[src/rtl/alu_pkg.sv]
// Shared constants for the multiply sequencer: ALU opcodes, default widths and FSM encoding.
// The NEG state only exists when ALU_MULT_SIGNED_EN is defined.
package alu_pkg;

  localparam int unsigned OP_W_DEF  = 16;
  localparam int unsigned ALU_W_DEF = 32;
  localparam int unsigned OPC_W     = 6;

  localparam logic [OPC_W-1:0] ALU_OP_ADD = 6'h00;
  localparam logic [OPC_W-1:0] ALU_OP_SUB = 6'h02;
  localparam logic [OPC_W-1:0] ALU_OP_SLL = 6'h05;
  localparam logic [OPC_W-1:0] ALU_OP_NOP = 6'h3F;

`ifdef ALU_MULT_SIGNED_EN
  typedef enum logic [2:0] {
    StIdle  = 3'd0,
    StAdd   = 3'd1,
    StShift = 3'd2,
    StNeg   = 3'd3,
    StDone  = 3'd4
  } mult_state_e;
`else
  typedef enum logic [2:0] {
    StIdle  = 3'd0,
    StAdd   = 3'd1,
    StShift = 3'd2,
    StDone  = 3'd4
  } mult_state_e;
`endif

endpackage

[src/rtl/alu_port_mux.sv]
// Selects who drives the shared ALU: the pipeline when the sequencer is idle,
// the multiply sequencer while it is busy.
module alu_port_mux
  import alu_pkg::*;
#(
  parameter int unsigned ALU_W = ALU_W_DEF
) (
  input  logic             i_sel_seq,
  input  logic [OPC_W-1:0] i_pipe_opcode,
  input  logic [ALU_W-1:0] i_pipe_in1,
  input  logic [ALU_W-1:0] i_pipe_in2,
  input  logic [OPC_W-1:0] i_seq_opcode,
  input  logic [ALU_W-1:0] i_seq_in1,
  input  logic [ALU_W-1:0] i_seq_in2,
  output logic [OPC_W-1:0] o_alu_opcode,
  output logic [ALU_W-1:0] o_alu_in1,
  output logic [ALU_W-1:0] o_alu_in2
);

  assign o_alu_opcode = i_sel_seq ? i_seq_opcode : i_pipe_opcode;
  assign o_alu_in1    = i_sel_seq ? i_seq_in1    : i_pipe_in1;
  assign o_alu_in2    = i_sel_seq ? i_seq_in2    : i_pipe_in2;

endmodule

[src/rtl/alu_mult_seq.sv]
// Shift-add multiply sequencer that borrows the shared ALU for ADD/SLL (and SUB for sign fix-up).
// Define ALU_MULT_SIGNED_EN to add i_signed_op and the two's-complement NEG step.
module alu_mult_seq
  import alu_pkg::*;
#(
  parameter int unsigned OP_W  = OP_W_DEF,
  parameter int unsigned ALU_W = ALU_W_DEF
) (
  input  logic             i_clk,
  input  logic             i_rst_n,
  input  logic             i_start,
`ifdef ALU_MULT_SIGNED_EN
  input  logic             i_signed_op,
`endif
  input  logic [OP_W-1:0]  i_op_a,
  input  logic [OP_W-1:0]  i_op_b,
  output logic             o_busy,
  output logic             o_done,
  output logic [ALU_W-1:0] o_result,
  output logic             o_res_n,
  output logic             o_res_z,
  output logic             o_res_v,
  input  logic [OPC_W-1:0] i_pipe_opcode,
  input  logic [ALU_W-1:0] i_pipe_in1,
  input  logic [ALU_W-1:0] i_pipe_in2,
  output logic [OPC_W-1:0] o_alu_opcode,
  output logic [ALU_W-1:0] o_alu_in1,
  output logic [ALU_W-1:0] o_alu_in2,
  input  logic [ALU_W-1:0] i_alu_out
);

  localparam int unsigned CNT_W = $clog2(OP_W) + 1;

  mult_state_e      r_state, w_state_d;
  logic [ALU_W-1:0] r_mc, w_mc_d;
  logic [OP_W-1:0]  r_mp, w_mp_d;
  logic [ALU_W-1:0] r_acc, w_acc_d;
  logic [CNT_W-1:0] r_cnt, w_cnt_d;
  logic [ALU_W-1:0] r_result, w_result_d;
  logic             r_res_n, r_res_z;
  logic             w_load_res;

  logic [OPC_W-1:0] w_seq_opcode;
  logic [ALU_W-1:0] w_seq_in1, w_seq_in2;
  logic [OP_W-1:0]  w_mag_a, w_mag_b;
  logic             w_last;

`ifdef ALU_MULT_SIGNED_EN
  logic r_sgn, w_sgn_d;
  logic w_neg_a, w_neg_b;

  // Operands are reduced to magnitudes; the sign is reapplied in NEG.
  assign w_neg_a = i_signed_op & i_op_a[OP_W-1];
  assign w_neg_b = i_signed_op & i_op_b[OP_W-1];
  assign w_mag_a = w_neg_a ? (~i_op_a + OP_W'(1)) : i_op_a;
  assign w_mag_b = w_neg_b ? (~i_op_b + OP_W'(1)) : i_op_b;
`else
  assign w_mag_a = i_op_a;
  assign w_mag_b = i_op_b;
`endif

  assign w_last = (r_mp[OP_W-1:1] == '0) || (r_cnt == CNT_W'(OP_W - 1));

  always_comb begin
    w_state_d    = r_state;
    w_mc_d       = r_mc;
    w_mp_d       = r_mp;
    w_acc_d      = r_acc;
    w_cnt_d      = r_cnt;
    w_result_d   = r_result;
    w_load_res   = 1'b0;
    w_seq_opcode = ALU_OP_NOP;
    w_seq_in1    = '0;
    w_seq_in2    = '0;
`ifdef ALU_MULT_SIGNED_EN
    w_sgn_d      = r_sgn;
`endif

    unique case (r_state)
      StIdle, StDone: begin
        if (i_start) begin
          w_mc_d    = {{(ALU_W-OP_W){1'b0}}, w_mag_a};
          w_mp_d    = w_mag_b;
          w_acc_d   = '0;
          w_cnt_d   = '0;
`ifdef ALU_MULT_SIGNED_EN
          w_sgn_d   = w_neg_a ^ w_neg_b;
`endif
          w_state_d = StAdd;
        end else begin
          w_state_d = StIdle;
        end
      end

      StAdd: begin
        if (r_mp[0]) begin
          w_seq_opcode = ALU_OP_ADD;
          w_seq_in1    = r_acc;
          w_seq_in2    = r_mc;
          w_acc_d      = i_alu_out;
        end
        w_state_d = StShift;
      end

      StShift: begin
        w_seq_opcode = ALU_OP_SLL;
        w_seq_in1    = r_mc;
        w_seq_in2    = ALU_W'(1);
        w_mc_d       = i_alu_out;
        w_mp_d       = r_mp >> 1;
        w_cnt_d      = r_cnt + CNT_W'(1);
        if (w_last) begin
`ifdef ALU_MULT_SIGNED_EN
          if (r_sgn) begin
            w_state_d = StNeg;
          end else begin
            w_state_d  = StDone;
            w_result_d = r_acc;
            w_load_res = 1'b1;
          end
`else
          w_state_d  = StDone;
          w_result_d = r_acc;
          w_load_res = 1'b1;
`endif
        end else begin
          w_state_d = StAdd;
        end
      end

`ifdef ALU_MULT_SIGNED_EN
      StNeg: begin
        w_seq_opcode = ALU_OP_SUB;
        w_seq_in1    = '0;
        w_seq_in2    = r_acc;
        w_acc_d      = i_alu_out;
        w_result_d   = i_alu_out;
        w_load_res   = 1'b1;
        w_state_d    = StDone;
      end
`endif

      default: w_state_d = StIdle;
    endcase
  end

  // Result and flags are loaded on the edge into DONE so they are valid with the done pulse.
  always_ff @(posedge i_clk or negedge i_rst_n) begin
    if (!i_rst_n) begin
      r_state  <= StIdle;
      r_mc     <= '0;
      r_mp     <= '0;
      r_acc    <= '0;
      r_cnt    <= '0;
      r_result <= '0;
      r_res_n  <= 1'b0;
      r_res_z  <= 1'b0;
    end else begin
      r_state <= w_state_d;
      r_mc    <= w_mc_d;
      r_mp    <= w_mp_d;
      r_acc   <= w_acc_d;
      r_cnt   <= w_cnt_d;
      if (w_load_res) begin
        r_result <= w_result_d;
        r_res_n  <= w_result_d[ALU_W-1];
        r_res_z  <= (w_result_d == '0);
      end
    end
  end

`ifdef ALU_MULT_SIGNED_EN
  always_ff @(posedge i_clk or negedge i_rst_n) begin
    if (!i_rst_n) begin
      r_sgn <= 1'b0;
    end else begin
      r_sgn <= w_sgn_d;
    end
  end
`endif

  always_comb begin
    o_busy = 1'b0;
    o_done = 1'b0;
    unique case (r_state)
      StDone:  o_done = 1'b1;
      StIdle:  o_busy = 1'b0;
      default: o_busy = 1'b1;
    endcase
  end

  assign o_result = r_result;
  assign o_res_n  = r_res_n;
  assign o_res_z  = r_res_z;
  assign o_res_v  = 1'b0;

  alu_port_mux #(
    .ALU_W(ALU_W)
  ) u_port_mux (
    .i_sel_seq    (o_busy),
    .i_pipe_opcode(i_pipe_opcode),
    .i_pipe_in1   (i_pipe_in1),
    .i_pipe_in2   (i_pipe_in2),
    .i_seq_opcode (w_seq_opcode),
    .i_seq_in1    (w_seq_in1),
    .i_seq_in2    (w_seq_in2),
    .o_alu_opcode (o_alu_opcode),
    .o_alu_in1    (o_alu_in1),
    .o_alu_in2    (o_alu_in2)
  );

endmodule
[config.mk]
export PLATFORM = ihp-sg13g2
export DESIGN_NAME = alu_mult_seq
export DESIGN_NICKNAME = d
export VERILOG_FILES = /design/src/rtl/alu_pkg.sv /design/src/rtl/alu_port_mux.sv /design/src/rtl/alu_mult_seq.sv
export SDC_FILE = /design/constraint.sdc
export NUM_CORES = 1
export LEC_CHECK = 0
export ABC_AREA = 1
export BUFFER_PORTS_ARGS = -buffer_cell sg13g2_buf_2
export CAP_MARGIN = 15
export CORE_MARGIN = 20
export CORE_UTILIZATION = 50
export CTS_CLUSTER_DIAMETER = 60
export DETAILED_ROUTE_END_ITERATION = 16
export PLACE_DENSITY = 0.84
export SLEW_MARGIN = 20
export SYNTH_ARGS = -nofsm -noshare
export SYNTH_HDL_FRONTEND = slang
export SYNTH_SLANG_ARGS = --single-unit
[constraint.sdc]
create_clock -name i_clk -period 1.6 [get_ports i_clk]
set_input_delay 0.24 -clock i_clk [delete_from_list [all_inputs] [get_ports i_clk]]
set_output_delay 0.24 -clock i_clk [all_outputs]
set_load 0.05 [all_outputs]
==> results.txt, run 1 <==
Status - finished, violations left
Failing checks - fanout limit, setup timing
Detailed placement HPWL - 26.3 mm
Register share of total power - 0.350
Internal cell power - 11.1 mW
Combinational Power Share - 0.412
Grt ovf - 0
Post-Syn Area - 11200 um^2
PD cells - 1080 nW/um^2
I/O Buffers - 242
Metal3 WL post-DR - 14.1 mm
Die H - 190 um
Vias - 6998
Worst-Skew Late Latency - 0.36 ns
Vias per cell - 6.16
Final nets - 1268
Commonest cells after routing, fill and taps aside - buf_2, o21ai_1, inv_1, dfrbpq_1, nand2_1
Maximum VDD drop - 0.0221 V
Row count - 38
Antenna cell count - 0
Post-DRT Antenna Nets - 0
Overall global routing resource usage - 0.122
DRC viols - 0
Post-route setup slack - -0.0108 ns
Critical path class - reg -> out
Mapped Cells - 764
Core area - 21400 um^2
Clock power share - 0.239
Hold Path Class - in -> reg
CP arrival - 1.37 ns
First-pass GRT wire length - 49.8 mm
Initial Utilization - 0.523
Worst Path Max Fanout - 7
CP Launch Type - flop
DRT iter0 DRCs - 575
Syn_nets - 901
Req. time, crit path - 1.36 ns
Seq/Total Area, Yosys - 0.529
TNS Setup - -0.0388 ns
H-Tree Level Count - 5
Metal4 WL - 2.77 mm
Clk sinks - 121
Max-fanout violation count - 1
Initial antenna violation count - 0
Synth cell types - 21
Final-layout fill cell count - 885
Yosys warnings - 1
Avg Inst Size Synth - 14.7 um^2
TritonCTS clock tree - done
Ys flop type - dfrbpq_1
Cts hold-fix bufs - 0
GPL Wtd Cong - 0.567
Final worst path period share - 1.01
Die X - 190 um
Slew HR - 0.902
Total CTS buffers - 49
Yosys reg bits - 121
Final hold vios - 0
Clock Pin Slew Worst Setup and Hold Paths - 0.02 ns
Sw power - 6.37 mW
Sw frac - 0.364
Vias in the first global route - 6732
Commonest non-fill, non-tap cell in the layout - buf_2
Clock Skew - 0.00473 ns
WL final - 35.1 mm
Pre-CTS setup slack - 0.0943 ns
Unrepaired setup endpoints after global routing - true
Min Tclk post-route - 1.61 ns
CTS Buffer Depth - 3
Area of the multi-input gates - 4140 um^2
Peak Freq - 621 MHz
DIE AREA - 36000 um^2
Wl on Metal2 - 18.2 mm
FF/Latch Area - 5930 um^2
Final design area excluding fillers - 16200 um^2
Largest net degree at the start of global routing - 17
Final Max Slew Viols - 0
LEAKAGE - 485 nW
Area Growth Syn to Fin - 44.6%
Max-cap violations - 0
1st-pass router iterations - 5
Placed inst area - 13900 um^2
Root Buffer - buf_8
Share of layout cells above drive strength 1 - 0.321
CP endpoint kind - output pin
Setup violators final - 4
Wirelength per Cell - 30.9 um
I/O Pins - 244
Least-Margin Pin Slew - 0.247 ns
Num tapcells - 0
cells in the mapped netlist, types with 3 or more instances:
master / instances / share of area
a21oi_1: 5 / 0.0040
a22oi_1: 64 / 0.062
buf_1: 36 / 0.023
buf_2: 12 / 0.0097
buf_8: 4 / 0.0084
dfrbpq_1: 121 / 0.53
inv_1: 118 / 0.057
inv_2: 3 / 0.0019
nand2_1: 121 / 0.078
nand2b_1: 27 / 0.022
nand3_1: 63 / 0.051
nor2_1: 23 / 0.015
nor2_2: 3 / 0.0029
o21ai_1: 155 / 0.13
flip-flops by register name, summed over array words and instances, names as in the netlist:
signal	cells
r_state	3
r_cnt	5
o_res_z	1
r_mc	32
r_mp	16
o_result	32
r_acc	32
worst max-delay path, stage by stage, from the launching register on:
cell	delay [ns]
dfrbpq_2	0.20
inv_4	0.04
and3_1	0.13
nand2_2	0.08
buf_8	0.10
buf_16	0.08
buf_4	0.08
o21ai_1	0.13
buf_4	0.17
cells by family after synthesis:
| group | count (synthesis) | share of synthesized area |
|---|---|---|
| and+or+nand+nor | 242 | 0.175 |
| other | 1 | 0.000647 |
| DFF | 121 | 0.529 |
| buffers and inverters | 176 | 0.104 |
| AOI/OAI and AO/OA | 224 | 0.191 |
power groups by stage:
stage / registers [mW] / clock network, mW / logic [mW]
after floorplan: 6.17 / 0 / 3.91
after global placement: 6.07 / 0 / 6.14
after detailed placement: 6.10 / 0 / 6.20
after CTS: 6.08 / 4.15 / 6.61
after global routing: 6.18 / 4.32 / 7.67
final: 6.12 / 4.17 / 7.20
layer usage:
layer / part of all wire / GRT usage / vias to the layer above
Metal1: - / - / 3361
Metal2: 0.52 / 0.316 / 3215
Metal3: 0.40 / 0.180 / 418
Metal4: 0.079 / 0.00804 / 4
Metal5: 0.0011 / 0 / -
stage by stage:
step	power (mW)	instances	util	hold WS, ns
6_report	17.5	1136	0.756	0.0555
5_1_grt	18.2	1136	0.756	0.0417
4_1_cts	16.8	1127	0.734	0.0436
3_5_place_dp	12.3	1066	0.648	0.287
3_3_place_gp	12.2	1066	0.648	0.281
2_1_floorplan	10.1	764	-	0.265
layout make-up:
cell class,count,area share
clock buffer,49,0.0928
clock inverter,7,0.00235
inverter,122,0.0421
multi-input combinational,466,0.255
sequential,121,0.366
tie,1,0.000448
timing repair buffer,370,0.241
final timing paths:
| kind | startpoint | to | slack [ns] | cells after the start |
|---|---|---|---|---|
| max in group asynchronous | i_rst_n | r_cnt[3] | 0.93 | 3 |
| min reg2reg | o_result[29] | o_result[29] | 0.29 | 2 |
| max reg2reg | r_mp[3] | o_res_z | 0.06 | 15 |
| min | i_alu_out[17] | r_mc[17] | 0.06 | 3 |
| min in group asynchronous | i_rst_n | r_mp[6] | 0.27 | 2 |
| max | r_state[1] | o_alu_in2[12] | -0.01 | 8 |
timing repair:
item / 4_1_cts / 5_1_grt
resized for setup: 53 / 69
pin swaps: 4 / 14
setup buffers: 5 / 9
endpoints found under the hold margin: 0 / 0
endpoints found under the setup margin: 60 / 70
(Power assumes the default switching activity.)
==> inputs of run 2 (changes only) <==
- ABC_AREA: 1 -> not set
- CORE_ASPECT_RATIO: not set -> 0.5
==> run 2 against run 1 <==
Effect of this change:
- the flow still finishes with violations (fanout limit, setup timing)
- global-route usage increased by 0.48 points
- non-clock buffer count increased by 8
- clock-buffer cell count unchanged
- design area about the same
- setup slack got worse by 0.12 ns
==> results.txt, run 2 <==
Max-cap violations - 0 (unchanged)
WL final - 42.8 mm (+22%)
DRT iter0 DRCs - 1195 (+110%)
Largest net degree at the start of global routing - 17 (unchanged)
DIE AREA - 36100 um^2 (+0.18%)
Core area - 20500 um^2 (-4.3%)
DRC viols - 0 (unchanged)
Reg2reg end - r_acc[20]
Mapped Cells - 628 (-18%)
Vias per cell - 7.58 (+23%)
Worst-Skew Late Latency - 0.37 ns (about the same)
Root Buffer - buf_8
Final-layout fill cell count - 621 (-30%)
Final Max Slew Viols - 0 (unchanged)
Syn_nets - 765 (-15%)
Status - finished, violations left
Reg2reg start - r_state[1]
Min-Delay Path Depth - 3 (unchanged)
Share of layout cells above drive strength 1 - 0.360 (+0.0386)
Synth area leaders - dfrbpq_1, a22oi_1, o21ai_1
Area leader, netlist - dfrbpq_1
Dpl cells - 918 (-14%)
Clock power share - 0.238 (about the same)
Ys flop type - dfrbpq_1
Commonest non-fill, non-tap cell in the layout - buf_2
Clk sinks - 121 (unchanged)
Num tapcells - 0 (unchanged)
Yosys reg bits - 121 (unchanged)
Power Total - 18.0 mW (+2.7%)
Synth cell types - 29 (+38%)
Least-Margin Pin Slew - 0.452 ns (+0.205 ns)
Clock Skew - 0.0158 ns (+0.0111 ns)
CP endpoint kind - output pin
Max-fanout violation count - 1 (unchanged)
Setup violators final - 66 (+62)
Internal cell power - 11.3 mW (+1.7%)
Combinational Power Share - 0.430 (+0.018)
Post-Layout Cell Count - 1003 (-12%)
Slew HR - 0.820 (-0.0818)
Post-route setup slack - -0.131 ns (-0.120 ns)
LEAKAGE - 475 nW (-2.0%)
Final hold vios - 0 (unchanged)
Commonest cells after routing, fill and taps aside - buf_2, inv_1, dfrbpq_1, a22oi_1, o21ai_1
Yosys warnings - 1 (unchanged)
Req. time, crit path - 1.36 ns (about the same)
Wirelength per Cell - 42.6 um (+38%)
Final worst path period share - 1.08 (+0.0750)
Critical path class - reg -> out
Final nets - 1135 (-10%)
1st-pass router iterations - 5 (unchanged)
H-Tree Level Count - 5 (unchanged)
Worst Path Max Fanout - 4 (-3)
Post-Syn Area - 11000 um^2 (-2.3%)
Peak Freq - 578 MHz (-6.9%)
Avg Inst Size Synth - 17.4 um^2 (+19%)
Sw power - 6.65 mW (+4.4%)
Reg2Reg Depth - 8 (-7)
Antenna cell count - 0 (unchanged)
CP arrival - 1.49 ns (+0.12 ns)
Overall global routing resource usage - 0.127 (+0.00483)
I/O Pins - 244 (unchanged)
Post-DRT Antenna Nets - 0 (unchanged)
Area Growth Syn to Fin - 48.0%
Final hold slack - 0.0657 ns (+0.0102 ns)
I/O Buffers - 242 (unchanged)
Post-synth top area share - 0.541 (+0.0125)
Worst path cell trace - nor2_2 > and2_2 > nand2_2 > buf_8 > buf_2 > o21ai_1 > buf_4
Clock Pin Slew Worst Setup and Hold Paths - 0.03 ns (about the same)
Register share of total power - 0.332 (-0.018)
Hold Startpoint - i_alu_out[14]
Initial antenna violation count - 0 (unchanged)
Row count - 26 (-32%)
Top cells by count, synth - dfrbpq_1, inv_1, a22oi_1, o21ai_1, nand4_1
First-pass GRT wire length - 51.9 mm (+4.2%)
Total CTS buffers - 49 (unchanged)
CP max stage delay - 0.21 ns (about the same)
Grt ovf - 0 (unchanged)
Min Tclk post-route - 1.73 ns (+0.120 ns)
CP max stage cell - dfrbpq_2
TNS Setup - -4.09 ns (-4.05 ns)
Die X - 249 um (+31%)
Detailed placement HPWL - 25.9 mm (-1.6%)
CTS Buffer Depth - 3 (unchanged)
Seq/Total Area, Yosys - 0.541 (+0.0125)
Failing checks - fanout limit, setup timing
Hold Path Class - in -> reg
Die H - 145 um (-24%)
Initial Utilization - 0.534 (+0.0109)
Endpoint, Worst Hold - r_acc[14]
Unrepaired setup endpoints after global routing - true
Maximum VDD drop - 0.0163 V (-26%)
Top-count cell post-synth - dfrbpq_1
GPL Wtd Cong - 0.527 (-7.0%)
CP Launch Type - flop
PD cells - 1110 nW/um^2 (+2.6%)
Sw frac - 0.370 (+0.00620)
Vias in the first global route - 6535 (-2.9%)
R2R Setup Slk - -0.01 ns (-0.07 ns)
Vias - 7601 (+8.6%)
TritonCTS clock tree - done
## run 2: critical path: cells and delay by family (launching register included)
| kind | cells | cell delay, ns |
|---|---|---|
| compound gates | 1 | 0.15 |
| buf+inv | 3 | 0.39 |
| flops | 1 | 0.21 |
| simple gates | 3 | 0.35 |
## run 2: cells by family (layout without fill, tap and decap cells)
logic type / after synthesis / in the layout / share of synthesized area
buf+inv: 175 / 550 / 0.125
simple gates: 74 / 74 / 0.0706
compound gates: 224 / 224 / 0.207
other cells: 1 / 1 / 0.000663
flops: 121 / 121 / 0.541
mux: 33 / 33 / 0.0553
## run 2: through the flow
stage          setup WS [ns]   util  area [um^2]
2_1_floorplan          0.295      -        11000
3_3_place_gp           0.232  0.646        13300
3_5_place_dp           0.143  0.646        13300
4_1_cts              -0.0132  0.736        15100
5_1_grt               -0.196  0.790        16200
6_report              -0.131  0.790        16200
## run 2: worst max path at each step
stage	from	end	slack, ns	depth (start not counted)
floorplan	r_state[1]	o_alu_in1[0]	0.29	6
global placement	r_state[1]	o_alu_in2[13]	0.23	7
detailed placement	r_state[1]	o_alu_in2[14]	0.14	7
CTS	r_state[1]	o_alu_in1[9]	-0.01	6
global route	r_state[1]	o_alu_in1[9]	-0.20	7
finish	r_state[1]	o_alu_in1[9]	-0.13	7
## run 2: power groups by stage
stage	clock network [mW]	logic, mW	registers (mW)
3_5_place_dp	0	5.57	5.89
6_report	4.28	7.72	5.96
2_1_floorplan	0	3.85	5.77
3_3_place_gp	0	5.43	5.87
4_1_cts	4.17	5.95	5.88
5_1_grt	4.38	7.98	6.00
## run 2: what timing repair did
item / 4_1_cts / 5_1_grt
hold buffers: 0 / 0
pin swaps: 5 / 32
setup buffers: 9 / 20
setup endpoints to repair: 69 / 71
gates resized for setup: 59 / 133
## run 2: routing by layer
layer   wire length [um]  track usage  up-vias
Metal2             19800        0.339     3570
Metal1                 -            -     3084
Metal5               259            0        -
Metal3             15400        0.169      900
Metal4              7340       0.0189       47
## run 2: final cells by class
cell class | instances | area, um^2 | share of cell area
clock inverters | 7 | 38.1 | 0.00235
multi-input cells | 331 | 3670 | 0.226
inverters | 116 | 637 | 0.0393
flip-flops and latches | 121 | 5930 | 0.366
repair buffers | 378 | 4420 | 0.273
tie cells | 1 | 7.26 | 0.000448
clock buffers | 49 | 1500 | 0.0928
==> inputs of run 3 (changes only) <==
- ABC_AREA: not set -> 1
- CORE_UTILIZATION: 50 -> 51
- PLACE_DENSITY: 0.84 -> 0.85
==> run 3 against run 2 <==
Effect of this change:
- the flow still finishes with violations (fanout limit, setup timing)
- sequential share of layout area decreased by 0.59 points
- die area is 0.27% higher
- utilization fell by 1.9 points
- first-iteration DRC count down 11%
- non-clock buffer count rose by 3
- worst hold slack worse by 0.0093 ns
- critical path type unchanged
==> results.txt, run 3 (synthesis gave the netlist of run 1 again) <==
Status - finished, violations left
Failing checks - fanout limit, setup timing
Final hold vios - 0 (unchanged)
Vias - 8170 (+7.5%)
Post-route setup slack - -0.0736 ns (+0.0573 ns)
Final-layout fill cell count - 705 (+14%)
Unrepaired setup endpoints after global routing - true
TNS Setup - -0.807 ns (+3.28 ns)
CP endpoint kind - output pin
Peak Freq - 598 MHz (+3.4%)
Maximum VDD drop - 0.0176 V (+7.8%)
Die H - 145 um (+0.12%)
DRC viols - 0 (unchanged)
Clock Pin Slew Worst Setup and Hold Paths - 0.02 ns (about the same)
TritonCTS clock tree - done
Max-cap violations - 0 (unchanged)
Post-Layout Cell Count - 1147 (+14%)
Placed inst area - 13900 um^2 (+4.6%)
Worst-Skew Late Latency - 0.37 ns (about the same)
Grt ovf - 0 (unchanged)
Num tapcells - 0 (unchanged)
Antenna cell count - 0 (unchanged)
WL final - 42.2 mm (-1.4%)
Clk sinks - 121 (unchanged)
DIE AREA - 36200 um^2 (+0.27%)
Slew HR - 0.899 (+0.0786)
Max-fanout violation count - 1 (unchanged)
PD cells - 1110 nW/um^2 (about the same)
Req. time, crit path - 1.36 ns (about the same)
LEAKAGE - 498 nW (+5.0%)
Cts hold-fix bufs - 0 (unchanged)
First-pass GRT wire length - 51.0 mm (-1.7%)
GPL Wtd Cong - 0.550 (+4.3%)
Area of the multi-input gates - 4130 um^2 (+12%)
Least-Margin Pin Slew - 0.254 ns (-0.197 ns)
Initial antenna violation count - 0 (unchanged)
Overall global routing resource usage - 0.124 (-0.00288)
Commonest cells after routing, fill and taps aside - buf_2, o21ai_1, inv_1, dfrbpq_1, nand2_1
Post-DRT Antenna Nets - 0 (unchanged)
Critical path class - reg -> out
Min Tclk post-route - 1.67 ns (-0.0573 ns)
Commonest non-fill, non-tap cell in the layout - buf_2
CP arrival - 1.43 ns (-0.06 ns)
I/O Pins - 244 (unchanged)
Vias in the first global route - 6716 (+2.8%)
CP Launch Type - flop
1st-pass router iterations - 5 (unchanged)
Power Total - 18.2 mW (+1.6%)
Setup violators final - 31 (-53%)
H-Tree Level Count - 5 (unchanged)
Largest net degree at the start of global routing - 17 (unchanged)
Dpl cells - 1070 (+17%)
FF/Latch Area - 5930 um^2 (unchanged)
Final nets - 1279 (+13%)
Share of layout cells above drive strength 1 - 0.319 (-0.0408)
Pre-CTS setup slack - 0.118 ns (-0.0254 ns)
Final Max Slew Viols - 0 (unchanged)
CTS Buffer Depth - 3 (unchanged)
Worst Path Max Fanout - 8 (+4)
I/O Buffers - 242 (unchanged)
Final design area excluding fillers - 16500 um^2 (+1.6%)
Clock Skew - 0.00841 ns (-0.00738 ns)
Final worst path period share - 1.05 (-0.0358)
Post-layout util - 0.772 (-0.0186)
Hold Path Class - in -> reg
Die X - 250 um (+0.14%)
Core area - 21400 um^2 (+4.1%)
Row count - 27 (+3.8%)
Vias per cell - 7.12 (-6.0%)
Final hold slack - 0.0563 ns (-0.00935 ns)
Detailed placement HPWL - 26.4 mm (+2.2%)
Wirelength per Cell - 36.8 um (-14%)
Area Growth Syn to Fin - 47.0%
Initial Utilization - 0.525 (-0.00889)
Root Buffer - buf_8
Total CTS buffers - 49 (unchanged)
DRT iter0 DRCs - 1066 (-11%)
-- run 3: area by class of cell --
type,instances,share of cell area
Timing Repair Buffer,381,0.254
Sequential cell,121,0.360
Inverter,122,0.0415
Clock buffer,49,0.0913
Multi-Input combinational cell,466,0.251
Clock inverter,7,0.00231
Tie cell,1,0.000440
-- run 3: metal layers --
metal	track usage	share of wire	vias to the layer above	routed length [um]
Metal4	0.0101	0.14	49	6110
Metal2	0.336	0.49	3851	20800
Metal3	0.169	0.35	877	14800
Metal5	0	0.010	-	423
Metal1	-	-	3393	-
-- run 3: critical path, stage by stage, from the launching register on --
cell and delay [ns]:
dfrbpq_2 0.21, inv_4 0.04, and3_1 0.15, nand2_2 0.10, buf_8 0.12, buf_4 0.11
o21ai_1 0.16, buf_4 0.18
-- run 3: path summary, 6_finish.rpt --
path,start,cells past startpoint,to,slack [ns]
worst max-delay path,r_state[2],7,o_alu_in1[8],-0.07
worst min-delay path,i_alu_out[26],3,r_mc[26],0.06
worst max register to register,r_mp[14],15,o_res_z,-0.03
worst min register to register,o_res_z,2,o_res_z,0.30
max in group asynchronous,i_rst_n,3,r_acc[3],0.95
min in group asynchronous,i_rst_n,1,o_result[22],0.12
-- run 3: power breakdown --
group,internal (mW),switching [mW],total (mW)
clock,2.97,1.28,4.25
combinational,2.65,5.16,7.81
sequential,5.74,0.437,6.18
total,11.4,6.88,18.2
-- run 3: repair_timing --
action / in CTS / in global routing
pin swaps: 8 / 21
setup buffers: 5 / 18
gates resized for setup: 59 / 81
setup endpoints to repair: 69 / 67
